--- src/rtl/agc_word_pkg.sv ---
// agc_word_pkg: shared 16-bit AGC memory word layout and odd-parity helper
package agc_word_pkg;
  localparam int WORD_W = 16;
  localparam int DATA_W = 15;
  localparam int PAR_BIT = 0;
  localparam logic [DATA_W-1:0] MINUS_ZERO = 15'h7FFF;
  function automatic logic odd_parity(input logic [DATA_W-1:0] d);
    return ~^d;
  endfunction
endpackage

--- src/rtl/agc_parity_writer_if.sv ---
// agc_parity_writer_if: ALU result input channel and memory write channel
interface agc_parity_writer_if #(parameter int ADDR_W = 12);
  import agc_word_pkg::*;
  logic res_valid;
  logic res_ready;
  logic [DATA_W-1:0] res_data;
  logic [ADDR_W-1:0] res_addr;
  logic force_bad_par;
  logic mem_valid;
  logic mem_ready;
  logic [ADDR_W-1:0] mem_addr;
  logic [WORD_W-1:0] mem_wdata;
  modport master(output res_valid, res_data, res_addr, force_bad_par, mem_ready,
                 input res_ready, mem_valid, mem_addr, mem_wdata);
  modport slave(input res_valid, res_data, res_addr, force_bad_par, mem_ready,
                output res_ready, mem_valid, mem_addr, mem_wdata);
endinterface

--- src/rtl/agc_sync_fifo.sv ---
// agc_sync_fifo: pointer-based synchronous FIFO; output holds the last popped word when empty
module agc_sync_fifo #(
  parameter int WIDTH = 8,
  parameter int DEPTH = 4
) (
  input  logic clk,
  input  logic reset_n,
  input  logic push,
  input  logic pop,
  input  logic [WIDTH-1:0] din,
  output logic [WIDTH-1:0] dout,
  output logic full,
  output logic empty,
  output logic [$clog2(DEPTH):0] count
);
  localparam int AW = $clog2(DEPTH);
  localparam int CW = AW + 1;
  logic [WIDTH-1:0] mem [DEPTH];
  logic [WIDTH-1:0] last;
  logic [AW-1:0] wp, rp;
  logic wr, rd;
  assign full = count == CW'(DEPTH);
  assign empty = count == '0;
  assign wr = push && !full;
  assign rd = pop && !empty;
  assign dout = empty ? last : mem[rp];
  always_ff @(posedge clk)
    if (wr) mem[wp] <= din;
  always_ff @(posedge clk) begin
    if (!reset_n) begin
      wp <= '0;
      rp <= '0;
      count <= '0;
      last <= '0;
    end else begin
      if (wr) wp <= wp + AW'(1);
      if (rd) begin
        rp <= rp + AW'(1);
        last <= mem[rp];
      end
      count <= count + CW'(wr) - CW'(rd);
    end
  end
endmodule

--- src/rtl/agc_parity_writer.sv ---
// agc_parity_writer: adds odd parity to ALU results and queues them as memory writes
module agc_parity_writer
  import agc_word_pkg::*;
#(
  parameter int DEPTH = 4,
  parameter int ADDR_W = 12,
  parameter bit NORM_MZ = 1'b0
) (
  input  logic clk,
  input  logic reset_n,
  agc_parity_writer_if.slave bus,
  output logic [15:0] words_written,
  output logic [$clog2(DEPTH):0] fifo_count
);
  localparam int W = WORD_W + ADDR_W;
  logic [DATA_W-1:0] d;
  logic [W-1:0] entry, head;
  logic full, empty;
  assign d = (NORM_MZ && bus.res_data == MINUS_ZERO) ? '0 : bus.res_data;
  assign entry = {d, odd_parity(d) ^ bus.force_bad_par, bus.res_addr};
  agc_sync_fifo #(.WIDTH(W), .DEPTH(DEPTH)) fifo (
    .clk(clk),
    .reset_n(reset_n),
    .push(bus.res_valid),
    .pop(bus.mem_ready),
    .din(entry),
    .dout(head),
    .full(full),
    .empty(empty),
    .count(fifo_count)
  );
  assign bus.res_ready = !full;
  assign bus.mem_valid = !empty;
  assign bus.mem_wdata = head[W-1:ADDR_W];
  assign bus.mem_addr = head[ADDR_W-1:0];
  always_ff @(posedge clk) begin
    if (!reset_n) words_written <= '0;
    else if (bus.mem_valid && bus.mem_ready) words_written <= words_written + 16'd1;
  end
endmodule

--- src/flat_wrapper.sv ---
// flat-port wrapper written by rule: the top's interface ports become plain ports
module agc_parity_writer_flat import agc_word_pkg::*;
#(
  parameter int DEPTH = 4,
  parameter int ADDR_W = 12,
  parameter bit NORM_MZ = 1'b0
)
  (clk, reset_n, words_written, fifo_count, bus_res_valid, bus_res_data, bus_res_addr, bus_force_bad_par, bus_mem_ready, bus_res_ready, bus_mem_valid, bus_mem_addr, bus_mem_wdata);
  agc_parity_writer_if #(.ADDR_W(ADDR_W)) bus_i ();
  input  logic clk;
  input  logic reset_n;
  output logic [15:0] words_written;
  output logic [$clog2(DEPTH):0] fifo_count;
  input wire logic [$bits(bus_i.res_valid)-1:0] bus_res_valid;
  input wire logic [$bits(bus_i.res_data)-1:0] bus_res_data;
  input wire logic [$bits(bus_i.res_addr)-1:0] bus_res_addr;
  input wire logic [$bits(bus_i.force_bad_par)-1:0] bus_force_bad_par;
  input wire logic [$bits(bus_i.mem_ready)-1:0] bus_mem_ready;
  output wire logic [$bits(bus_i.res_ready)-1:0] bus_res_ready;
  output wire logic [$bits(bus_i.mem_valid)-1:0] bus_mem_valid;
  output wire logic [$bits(bus_i.mem_addr)-1:0] bus_mem_addr;
  output wire logic [$bits(bus_i.mem_wdata)-1:0] bus_mem_wdata;
  assign bus_i.res_valid = bus_res_valid;
  assign bus_i.res_data = bus_res_data;
  assign bus_i.res_addr = bus_res_addr;
  assign bus_i.force_bad_par = bus_force_bad_par;
  assign bus_i.mem_ready = bus_mem_ready;
  assign bus_res_ready = bus_i.res_ready;
  assign bus_mem_valid = bus_i.mem_valid;
  assign bus_mem_addr = bus_i.mem_addr;
  assign bus_mem_wdata = bus_i.mem_wdata;
  agc_parity_writer #(.DEPTH(DEPTH), .ADDR_W(ADDR_W), .NORM_MZ(NORM_MZ)) u_core (.clk(clk), .reset_n(reset_n), .bus(bus_i), .words_written(words_written), .fifo_count(fifo_count));
endmodule
--- config.mk ---
export PLATFORM = ihp-sg13g2
export DESIGN_NAME = agc_parity_writer_flat
export DESIGN_NICKNAME = d
export VERILOG_FILES = /design/src/rtl/agc_word_pkg.sv /design/src/rtl/agc_parity_writer_if.sv /design/src/rtl/agc_sync_fifo.sv /design/src/rtl/agc_parity_writer.sv /design/src/flat_wrapper.sv
export SDC_FILE = /design/constraint.sdc
export NUM_CORES = 1
export LEC_CHECK = 0
export ABC_CLOCK_PERIOD_IN_PS = 1300
export BUFFER_PORTS_ARGS = -buffer_cell sg13g2_buf_2
export CAP_MARGIN = 20
export CORE_AREA = 20 20 210 213
export DETAILED_ROUTE_END_ITERATION = 16
export DIE_AREA = 0 0 230 233
export MAX_ROUTING_LAYER = Metal4
export PLACE_DENSITY = 0.62
export REMOVE_ABC_BUFFERS = 1
export SLEW_MARGIN = 20
export SYNTH_ARGS = -nofsm -noshare
export SYNTH_HDL_FRONTEND = slang
export SYNTH_SLANG_ARGS = --single-unit
--- constraint.sdc ---
create_clock -name clk -period 1.3 [get_ports clk]
set_clock_uncertainty 0.1 [all_clocks]
set_input_delay 0.26 -clock clk [delete_from_list [all_inputs] [get_ports clk]]
set_output_delay 0.26 -clock clk [all_outputs]
set_load 0.05 [all_outputs]
After elaboration in Yosys (flattened, before gate mapping)
Memory sizes are Yosys's and may differ from the RTL's. A register that Yosys moved wholly into a read port is not among the register bits.
Cells that the tools add are included.
- memory bits (writable): 112
- word-level logic and storage cells: 24
- bits in latches: 0
- bits of input ports: 32
- bits in registers: 51
- memories: 1
- bits in read-only memories: 0
- output and inout port bits: 49
- memories (memory ; depth ; bits a word ; rd ports ; clocked after memory_dff ; wr ports ; line ; text):
    u_core.fifo.mem ; 4 ; 28 ; 1 ; 1 ; 1 ; agc_sync_fifo.sv:18 ; logic [WIDTH-1:0] mem [DEPTH];
- div/mod/pow operators: 0
- equality and inequality tests: 1
- bitwise logic cells: 1
- reductions and logical operators: 6
- shift-type cells: 0
- order comparisons: 0
- $add $sub $neg: 5
- $mul: 0
- multiplexer cells: 5
- operators by type and width (operator ; count):
    $mux W28 ; 1
    $add A16 B1 Y16 const B ; 1
    $reduce_xnor A15 Y1 ; 1
    $add A2 B1 Y2 const B ; 2
    $mux W2 ; 2
    $add A3 B1 Y3 ; 1
    $eq A3 B3 Y1 const B ; 1
    $logic_not A3 Y1 ; 1
    $sub A3 B1 Y3 ; 1
    $logic_and A1 B1 Y1 ; 2
    $logic_not A1 Y1 ; 2
    $mux W1 ; 2
    $xor A1 B1 Y1 ; 1

Depth between registers and ports, before layout
Gate-level depths: netlist (run 1).
- word-level depth: 5
- depth in mapped cells: 9
- mapped depth without buffers: 6

Hierarchy
Synthesis (run 1) repeated with hierarchy kept, for this count alone.
- cell total of the unflattened synthesis: 558
- area total of the unflattened synthesis: 14383.5 sq um
- by module, submodules not included (module ; area each (sq um) ; cells an instance ; times used ; sequential area each (sq um)):
    agc_sync_fifo ; 12645.3 ; 455 ; 1 ; 7299.3
    agc_parity_writer ; 1738.2 ; 103 ; 1 ; 783.8

Worst setup path after synthesis (run 1)
Ideal clock, no wire load.
- path type: register to output
- start: register u_core.fifo.count[2]
- end: output port bus_mem_wdata[10]
- buffers on the path: 2
- required time: 0.940 ns
- slack: -0.219 ns
- data arrival time: 1.159 ns
- stages on the path, launching flop included: 6
- path through: dfrbpq_1 > buf_8 > nor3_2 > inv_2 > buf_2 > mux2_1
- word-level cells in the longest chain between the ends: 2
- ends and longest elaborated chain (what ; line ; text):
    from (decl) ; agc_sync_fifo.sv:14 ; output logic [$clog2(DEPTH):0] count
    from (signal assigned) ; agc_sync_fifo.sv:41 ; count <= count + CW'(wr) - CW'(rd);
    $logic_not A3 Y1 ; agc_sync_fifo.sv:23 ; assign empty = count == '0;
    $mux W28 ; agc_sync_fifo.sv:26 ; assign dout = empty ? last : mem[rp];
    to (decl) ; flat_wrapper.sv:22 ; output wire logic [$bits(bus_i.mem_wdata)-1:0] bus_mem_wdata;
No other way between the ends.

==> metrics.txt, run 1 <==
Max FO, Critical Path=8; critical path required time=roughly 0.94 ns; relative slew slack=0.926; top cells by area, synth=dfrbpq_1 (57%), mux2_1 (21%), mux4_1 (7.5%); Max Cap Viol=0; max-fanout violation count=1; Die Wd=~230 µm; max-slew violations=0; total gr overflow=0; leakage=between 1 and 1.5 µW; initial antenna violation count=0; status=finished with violations; pin count of the biggest net entering global routing=17; Hold EP=u_core.fifo.mem[2][19]$_DFFE_PP_; fmax=approximately 0.6 GHz; chip height=233 µm; failing checks=max-fanout violations, negative setup slack; critical path data arrival time=roughly 1.3 ns; Yosys top cell area share=0.569; Vias=roughly 5.0k; Yosys cell types=33; sequential share of power=0.490; Slew @ Worst Pin=approximately 0.18 ns; # placed instances=just over 800; IO Port Bufs=80; Syn Area/Cell=about 26 µm²; Total GRT Usage=0.0914; VDD IR max=between 0.01 and 0.015 V; Cells on Worst Hold Path=2; Cell Pwr Density=~940 nW/µm²; WL final=between 20 and 30 mm; Setup crit end kind=output pin; CP Cell Sequence=buf_8, buf_16, mux4_1, mux2_1, buf_8; CP peak stage delay=~0.25 ns; worst min path class=input pin to flop; CP Launch Type=flop; DRT iter0 DRCs=approximately 130; Final nets=just under 1k; Reg2Reg Depth=7; Final setup viols=29; Cell Int Power=14500 µW; setup ws final=-0.330 ns; Sw Pwr=between 3000 and 4000 µW; vias in the first global route=5626; r2r startpoint=u_core.fifo.count[1]$_SDFF_PN0_; Logic pwr share=0.219; Final Core Density=0.543; CTS max path bufs=3; drt drc=0; I/O pin count=just over 80; antenna cells=0; Starting Density=0.397; Synth-to-Final Area Change=36.8%; Clock Pin Slew Worst Setup and Hold Paths=roughly 0.03 ns; first-pass GRT wire length=roughly 40 mm; post-detail-place hpwl=a little under 20 mm; Final min period=1.63 ns; gpl congestion=just over 0.6; drt pass-1 iters=4; Skew-Pair Late Insertion Delay=roughly 0.37 ns; Seq cells post-synth=165; Final ANT Viol Nets=0; largest area contributor in the netlist=dfrbpq_1; Synth Flop Type=dfrbpq_1; Sink Count=165; Tot Pwr=about 18000 µW; Clk pwr share=0.292; TritonCTS Buffers=49; count leader, synth=dfrbpq_1; WS Path Type=flop to output pin; reg2reg setup slack=0.04 ns; Final period util=1.25; # H-tree levels=5; Post-Layout Cell Count=between 900 and 1k; Gate Count Post-Synth=between 500 and 600; clk root buf=buf_8; n_taps=0; wire per inst=28.1 µm; R2R Path End=u_core.fifo.mem[3][10]$_DFFE_PP_; Fill cells=between 1.5k and 2k; CP most frequent cell=buf_8; sw frac=0.204; cell row count=50; via density per instance=5.30; share of cells above drive strength 1=0.224; Die ar.=around 54000 µm²; Seq/Total Area, Yosys=0.569; Core Box Area=approximately 36000 µm²; cell area after synthesis=14200 µm²; hold_sp=bus_res_data[6]; RSZ-0062 raised after global routing=yes; synth cell count leaders=dfrbpq_1 (165), mux2_1 (164), and2_1 (49), xnor2_1 (29), mux4_1 (28); CTS tree=done; Crit-path slowest cell=mux4_1; final hold viol count=0; yosys warns=1
-- worst max-delay path, delay by kind of cell, from the launching register on --
kind	cells	cell delay (ns)
buf+inv	3	0.28
mux	2	0.41
flops	1	0.20
-- stage by stage --
| stage | area (µm²) | TNS, ns | setup slack [ns] | hold slack, ns |
|---|---|---|---|---|
| after CTS | 19100 | -9.19 | -0.355 | 0.00259 |
| after floorplan | 14900 | -126.41 | -1.18 | 0.162 |
| final | 19400 | -8.21 | -0.330 | 0.0262 |
| after detailed placement | 16700 | -1.85 | -0.103 | 0.177 |
| after global routing | 19400 | -10.44 | -0.403 | 0.00157 |
| after global placement | 16700 | -0.909 | -0.0615 | 0.173 |
-- placed cells by master, fill, tap and decap left out, types with 8 or more instances in the layout --
cell type        n
xnor2_1         29
o21ai_1          8
inv_1           12
dlygate4sd3_1   18
tiehi          165
nand2_1         11
mux2_1         160
mux4_1          28
buf_2           66
dfrbpq_1       157
buf_1           58
buf_4           15
and2_1          48
buf_8           83
buf_16          22
dfrbpq_2         8
-- final cells by class --
| cell class | instances | area (µm²) | area share |
|---|---|---|---|
| repair buffers | 213 | 2980 | 0.153 |
| clock inverters | 5 | 27.2 | 0.00140 |
| clock buffers | 49 | 1500 | 0.0774 |
| flip-flops and latches | 165 | 8100 | 0.416 |
| tie cells | 165 | 1200 | 0.0616 |
| multi-input cells | 332 | 5590 | 0.287 |
| inverters | 8 | 45.4 | 0.00233 |
-- timing repair --
| item | CTS | global route |
|---|---|---|
| resized for setup | 70 | 28 |
| endpoints found under the hold margin | 36 | 5 |
| hold buffers | 14 | 4 |
| endpoints found under the setup margin | 66 | 59 |
| pin swaps | 4 | 10 |
| setup buffers | 21 | 18 |
| gates cloned | 0 | 0 |
-- kinds of logic (layout without fill, tap and decap cells) --
kind of cell           count (synthesis)  in the layout  share of synthesized area
AO/OA/AOI/OAI                         13             13                    0.00932
XOR/XNOR                              36             36                     0.0368
buffers and inverters                 43            275                     0.0394
flip-flops                           165            165                      0.569
multiplexers                         192            192                      0.284
other                                  1            165                   0.000511
AND/OR/NAND/NOR                       91             91                     0.0610
-- state kept, by name, summed over array words and instances, names as in the netlist, named ones only --
name / count
u_core.fifo.mem: 112
u_core.fifo.last: 28
u_core.words_written: 16
u_core.fifo.count: 3
u_core.fifo.rp: 2
u_core.fifo.wp: 2
-- power groups by stage --
stage / Clock [µW] / Combinational, µW / Sequential, µW
final: 5320 / 3990 / 8940
after detailed placement: 0 / 3310 / 9000
after global routing: 5630 / 4260 / 9030
after CTS: 5390 / 3840 / 8950
after floorplan: 0 / 2300 / 8920
after global placement: 0 / 3250 / 8950
-- per-layer routing --
metal	up-vias	wire [µm]	GRT usage
Metal1	2713	-	-
Metal2	2220	14100	0.155
Metal3	33	12100	0.113
Metal4	0	160	0.000807
Metal5	-	0	-
-- worst max path at each step --
stage / from / endpoint / slack, ns
global route: flop / bus_mem_wdata[11] / -0.40
CTS: flop / bus_mem_addr[3] / -0.36
detailed placement: bus_mem_ready / u_core.words_written[14]$_SDFFE_PN0P_ / -0.10
global placement: bus_res_valid / u_core.fifo.mem[0][11]$_DFFE_PP_ / -0.06
floorplan: u_core.fifo.count[0]$_SDFF_PN0_ / u_core.fifo.mem[0][0]$_DFFE_PP_ / -1.18
finish: flop / bus_mem_wdata[11] / -0.33
Power figures use the tool's default switching activity.
==> run 2: changes to the inputs <==
CORE_AREA = 20 20 199 202   (was 20 20 210 213)
DIE_AREA = 0 0 219 222   (was 0 0 230 233)
PLACE_DENSITY = 0.68   (was 0.62)
==> metrics.txt, run 2 (synthesis results as in run 1) <==
WL Metal2=13.7 mm (-2.4%); Cell Pwr Density=945 nW/µm² (+0.68%); I/O pin count=81 (unchanged); initial antenna violation count=0 (unchanged); Synth-to-Final Area Change=34.8%; Logic pwr share=0.213 (-0.006); relative slew slack=0.916 (-0.0107); Max FO, Critical Path=7 (-1); CTS tree=done; Final ANT Viol Nets=0 (unchanged); antenna cells=0 (unchanged); worst min path class=input pin to flop; CP Launch Type=flop; Die Wd=219 µm (-4.8%); DR WL Metal4=133 µm (-17%); Max Cap Viol=0 (unchanged); most common cell after layout, fill and taps aside=tiehi; CTS max path bufs=3 (unchanged); VDD IR max=0.0145 V (+12%); number of flip-flops in the largest register=112 (unchanged); cell row count=47 (-6.0%); gpl congestion=0.647 (+4.2%); leakage=0.955 µW (-21%); Total GRT Usage=0.0954 (+0.00400); vias in the first global route=5534 (-1.6%); largest reg by FF count=u_core.fifo.mem; Clock Pin Slew Worst Setup and Hold Paths=0.03 ns (about the same); # placed instances=813 (-1.8%); failing checks=max-fanout violations, negative setup slack; first-pass GRT wire length=38.2 mm (-6.1%); Vias=4917 (-0.99%); total gr overflow=0 (unchanged); chip height=222 µm (-4.7%); # H-tree levels=5 (unchanged); critical path required time=0.94 ns (about the same); IO Port Bufs=80 (unchanged); TritonCTS Buffers=49 (unchanged); fmax=0.614 GHz (about the same); final hold viol count=0 (unchanged); setup ws final=-0.330 ns (-0.000175 ns); Clk pwr share=0.293 (about the same); most frequent cells in the layout=tiehi (165), mux2_1 (161), dfrbpq_1 (158), buf_8 (68), buf_2 (61); hold_sp=bus_res_addr[7]; RSZ-0062 raised after global routing=yes; Setup crit end kind=output pin; DRT iter0 DRCs=178 (+33%); via density per instance=5.33 (+0.52%); Final period util=1.25 (about the same); Starting Density=0.448 (+0.0514); max-fanout violation count=1 (unchanged); n_taps=0 (unchanged); sequential share of power=0.494 (+0.004); Fill cells=1514 (-17%); wire per inst=27.2 µm (-3.4%); Post-Layout Cell Count=923 (-1.5%); drt drc=0 (unchanged); critical path data arrival time=1.27 ns (about the same); Sink Count=165 (unchanged); Cell Int Power=14400 µW (-0.74%); Core Box Area=31700 µm² (-11%); Final min period=1.63 ns (+0.000175 ns); Slew @ Worst Pin=0.212 ns (+0.0268 ns); clk root buf=buf_8; sw frac=0.204 (-0.000310); share of cells above drive strength 1=0.217 (-0.00743); Metal3 routed WL=11.2 mm (-7.5%); status=finished with violations; Die ar.=48600 µm² (-9.3%); Skew-Pair Late Insertion Delay=0.37 ns (about the same); Final setup viols=30 (+3.4%); pin count of the biggest net entering global routing=17 (unchanged); WL final=25.1 mm (-4.9%); Sw Pwr=3690 µW (-0.93%); total negative slack=-8.91 ns (-0.704 ns); max-slew violations=0 (unchanged); Final nets=952 (-1.4%); WS Path Type=flop to output pin; drt pass-1 iters=4 (unchanged); post-detail-place hpwl=18.2 mm (-6.9%); biggest regs=u_core.fifo.mem (112), u_core.fifo.last (28), u_core.words_written (16)
run 2: cell count changes in the layout (fill, tap and decap cells not counted), moves of 2 or more:
cell / before / now
dlygate4sd3_1: 18 / 12
buf_8: 83 / 68
buf_1: 58 / 56
buf_2: 66 / 61
buf_4: 15 / 27
run 2: worst paths after layout:
path	endpoint	slack [ns]	depth (start not counted)
worst max-delay path	bus_mem_wdata[0]	-0.33	5
worst min-delay path	u_core.fifo.mem[3][7]$_DFFE_PP_	0.02	2
worst max register to register	u_core.fifo.last[6]$_SDFFE_PN0P_	-0.33	14
worst min register to register	u_core.fifo.mem[0][12]$_DFFE_PP_	0.18	2
run 2: what timing repair did:
| action | 4_1_cts | 5_1_grt |
|---|---|---|
| setup buffers | 22 | 24 |
| pin swaps | 3 | 11 |
| hold buffers | 11 | 2 |
| gates resized for setup | 53 | 21 |
| hold endpoints to repair | 24 | 2 |
| endpoints found under the setup margin | 37 | 81 |
run 2: final cells by class:
cell class,instances,area (µm²),share of cell area
clock inverters,5,27.2,0.00142
repair buffers,199,2710,0.141
clock buffers,49,1500,0.0785
tie cells,165,1200,0.0625
multi-input cells,332,5590,0.292
flip-flops and latches,165,8100,0.422
inverters,8,45.4,0.00237
run 2: stage by stage:
stage | worst slack (ns) | power [µW] | cell area, µm² | hold slack (ns) | utilization
2_1_floorplan | -1.18 | 11200 | 14900 | 0.162 | -
3_3_place_gp | -0.0108 | 12200 | 16600 | 0.171 | 0.523
3_5_place_dp | -0.0826 | 12300 | 16600 | 0.178 | 0.523
4_1_cts | -0.359 | 18100 | 18800 | 0.000302 | 0.594
5_1_grt | -0.438 | 18700 | 19200 | 0.00197 | 0.604
6_report | -0.330 | 18100 | 19200 | 0.0177 | 0.604
run 2: power by group through the flow:
stage / combinational [µW] / sequential (µW) / clock [µW]
2_1_floorplan: 2300 / 8920 / 0
3_3_place_gp: 3220 / 8930 / 0
3_5_place_dp: 3270 / 9000 / 0
4_1_cts: 3740 / 8950 / 5380
5_1_grt: 4110 / 9040 / 5580
6_report: 3850 / 8940 / 5310
run 2: critical path: stages, from the launching register on:
cell      delay [ns]
dfrbpq_2        0.21
buf_16          0.10
buf_2           0.08
mux4_1          0.23
mux2_2          0.17
buf_8           0.10
run 2: metal layers:
layer	part of all wire	global-route usage	vias to the layer above
Metal1	-	-	2705
Metal3	0.45	0.112	28
Metal2	0.55	0.169	2184
Metal5	0	-	-
Metal4	0.0053	0	0
==> run 3: changes to the inputs <==
CORE_AREA = 20 20 260 263   (was 20 20 199 202)
DIE_AREA = 0 0 280 283   (was 0 0 219 222)
PLACE_DENSITY = 0.43   (was 0.68)
==> metrics.txt, run 3 (synthesis results as in run 1) <==
status=finished with violations; failing checks=max-fanout violations, negative setup slack; Skew-Pair Late Insertion Delay=0.37 ns (about the same); Final ANT Viol Nets=0 (unchanged); share of cells above drive strength 1=0.214 (-0.00255); sw frac=0.203 (-0.00114); Placement Cell Area=17000 µm² (+2.3%); Final setup viols=29 (-3.3%); final hold viol count=0 (unchanged); gpl congestion=0.604 (-6.6%); most common cell after layout, fill and taps aside=tiehi; leakage=2.50 µW (+160%); via density per instance=5.07 (-4.9%); cell row count=63 (+34%); WS Path Type=flop to output pin; post-detail-place hpwl=19.7 mm (+8.7%); critical path required time=0.94 ns (about the same); Die ar.=79200 µm² (+63%); Setup crit end kind=output pin; Slew @ Worst Pin=0.220 ns (+0.00855 ns); Max Cap Viol=0 (unchanged); max-fanout violation count=1 (unchanged); reg2reg setup slack=0.07 ns (+0.40 ns); Clock Pin Slew Worst Setup and Hold Paths=0.03 ns (about the same); sequential share of power=0.489 (-0.005); Sw Pwr=3690 µW (about the same); Total GRT Usage=0.0612 (-0.0343); # placed instances=849 (+4.4%); Tot Pwr=18200 µW (+0.55%); Clk pwr share=0.295 (+0.002); IO Port Bufs=80 (unchanged); max-slew violations=0 (unchanged); Cell Pwr Density=932 nW/µm² (-1.4%); pin count of the biggest net entering global routing=17 (unchanged); biggest regs=u_core.fifo.mem (112), u_core.fifo.last (28), u_core.words_written (16); Final min period=1.63 ns (+0.0000170 ns); Synth-to-Final Area Change=37.4%; Final nets=963 (+1.2%); CTS max path bufs=3 (unchanged); vias in the first global route=5455 (-1.4%); setup ws final=-0.330 ns (-0.0000170 ns); Max FO, Critical Path=6 (-1); Core Box Area=57000 µm² (+80%); relative slew slack=0.912 (-0.00341); CP Launch Type=flop; Final Core Density=0.342 (-0.262); Logic pwr share=0.216 (+0.003); WL final=26.1 mm (+4.1%); Starting Density=0.249 (-0.199); drt drc=0 (unchanged); n_taps=0 (unchanged); DRT iter0 DRCs=98 (-45%); RSZ-0062 raised after global routing=yes; Final period util=1.25 (about the same); Die Wd=280 µm (+28%); Cell Int Power=14500 µW (+0.68%); total gr overflow=0 (unchanged); drt pass-1 iters=4 (unchanged); worst min path class=input pin to flop; number of flip-flops in the largest register=112 (unchanged); most frequent cells in the layout=tiehi (165), mux2_1 (162), dfrbpq_1 (161), buf_8 (73), buf_1 (63); VDD IR max=0.00940 V (-35%); largest reg by FF count=u_core.fifo.mem; critical path data arrival time=1.27 ns (about the same); clk root buf=buf_8; fin area=19500 µm² (+1.9%); initial antenna violation count=0 (unchanged); CTS tree=done; antenna cells=0 (unchanged); chip height=283 µm (+27%); Sink Count=165 (unchanged); wire per inst=27.9 µm (+2.8%); TritonCTS Buffers=49 (unchanged); Vias=4734 (-3.7%); fmax=0.614 GHz (about the same); first-pass GRT wire length=39.5 mm (+3.5%); Post-Layout Cell Count=934 (+1.2%); pre-CTS setup slack=-0.204 ns (-0.122 ns); I/O pin count=81 (unchanged); # H-tree levels=5 (unchanged)
run 3: final cells by class:
class / count / area (µm²)
sequential: 165 / 8090
clock inverter: 5 / 27.2
inverter: 8 / 45.4
multi-input combinational: 332 / 5580
tie: 165 / 1200
timing repair buffer: 210 / 3080
fill: 3612 / 37500
clock buffer: 49 / 1500
run 3: worst paths after layout:
| kind | startpoint | depth (start not counted) | endpoint |
|---|---|---|---|
| setup / recovery | flop | 5 | bus_mem_wdata[11] |
| hold reg to reg | u_core.fifo.mem[2][12]$_DFFE_PP_ | 2 | u_core.fifo.mem[2][12]$_DFFE_PP_ |
| setup reg to reg | u_core.fifo.count[1]$_SDFF_PN0_ | 9 | u_core.fifo.count[0]$_SDFF_PN0_ |
| hold / removal | bus_res_data[1] | 3 | u_core.fifo.mem[2][14]$_DFFE_PP_ |
run 3: what timing repair did:
action / 4_1_cts / 5_1_grt
pin swaps: 2 / 9
endpoints found under the hold margin: 36 / 5
resized for setup: 50 / 35
setup endpoints to repair: 39 / 140
gates cloned: 0 / 0
setup buffers: 8 / 10
hold buffers: 11 / 2
run 3: critical path, stage by stage, from the launching register on:
cell and delay, ns:
dfrbpq_2 0.21, buf_16 0.10, buf_16 0.08, mux4_1 0.26
mux2_1 0.15, buf_8 0.10
run 3: metrics by stage:
step / setup TNS, ns / hold slack (ns)
finish: -8.20 / 0.102
global route: -11.10 / 0.0812
CTS: -9.77 / 0.00443
detailed placement: -1.02 / 0.179
global placement: -0.950 / 0.178
floorplan: -126.41 / 0.162
run 3: per-layer routing:
metal / global-route usage / vias to the layer above / wire length [µm]
Metal4: 0 / 0 / 4
Metal5: - / - / 0
Metal1: - / 2710 / -
Metal3: 0.0838 / 4 / 13300
Metal2: 0.0944 / 2020 / 12700
run 3: power groups by stage:
| stage | Clock (µW) | Combinational [µW] | Sequential (µW) |
|---|---|---|---|
| floorplan | 0 | 2300 | 8920 |
| global placement | 0 | 3410 | 8980 |
| detailed placement | 0 | 3410 | 8980 |
| CTS | 5490 | 3790 | 8930 |
| global route | 5730 | 4240 | 9020 |
| finish | 5360 | 3930 | 8910 |
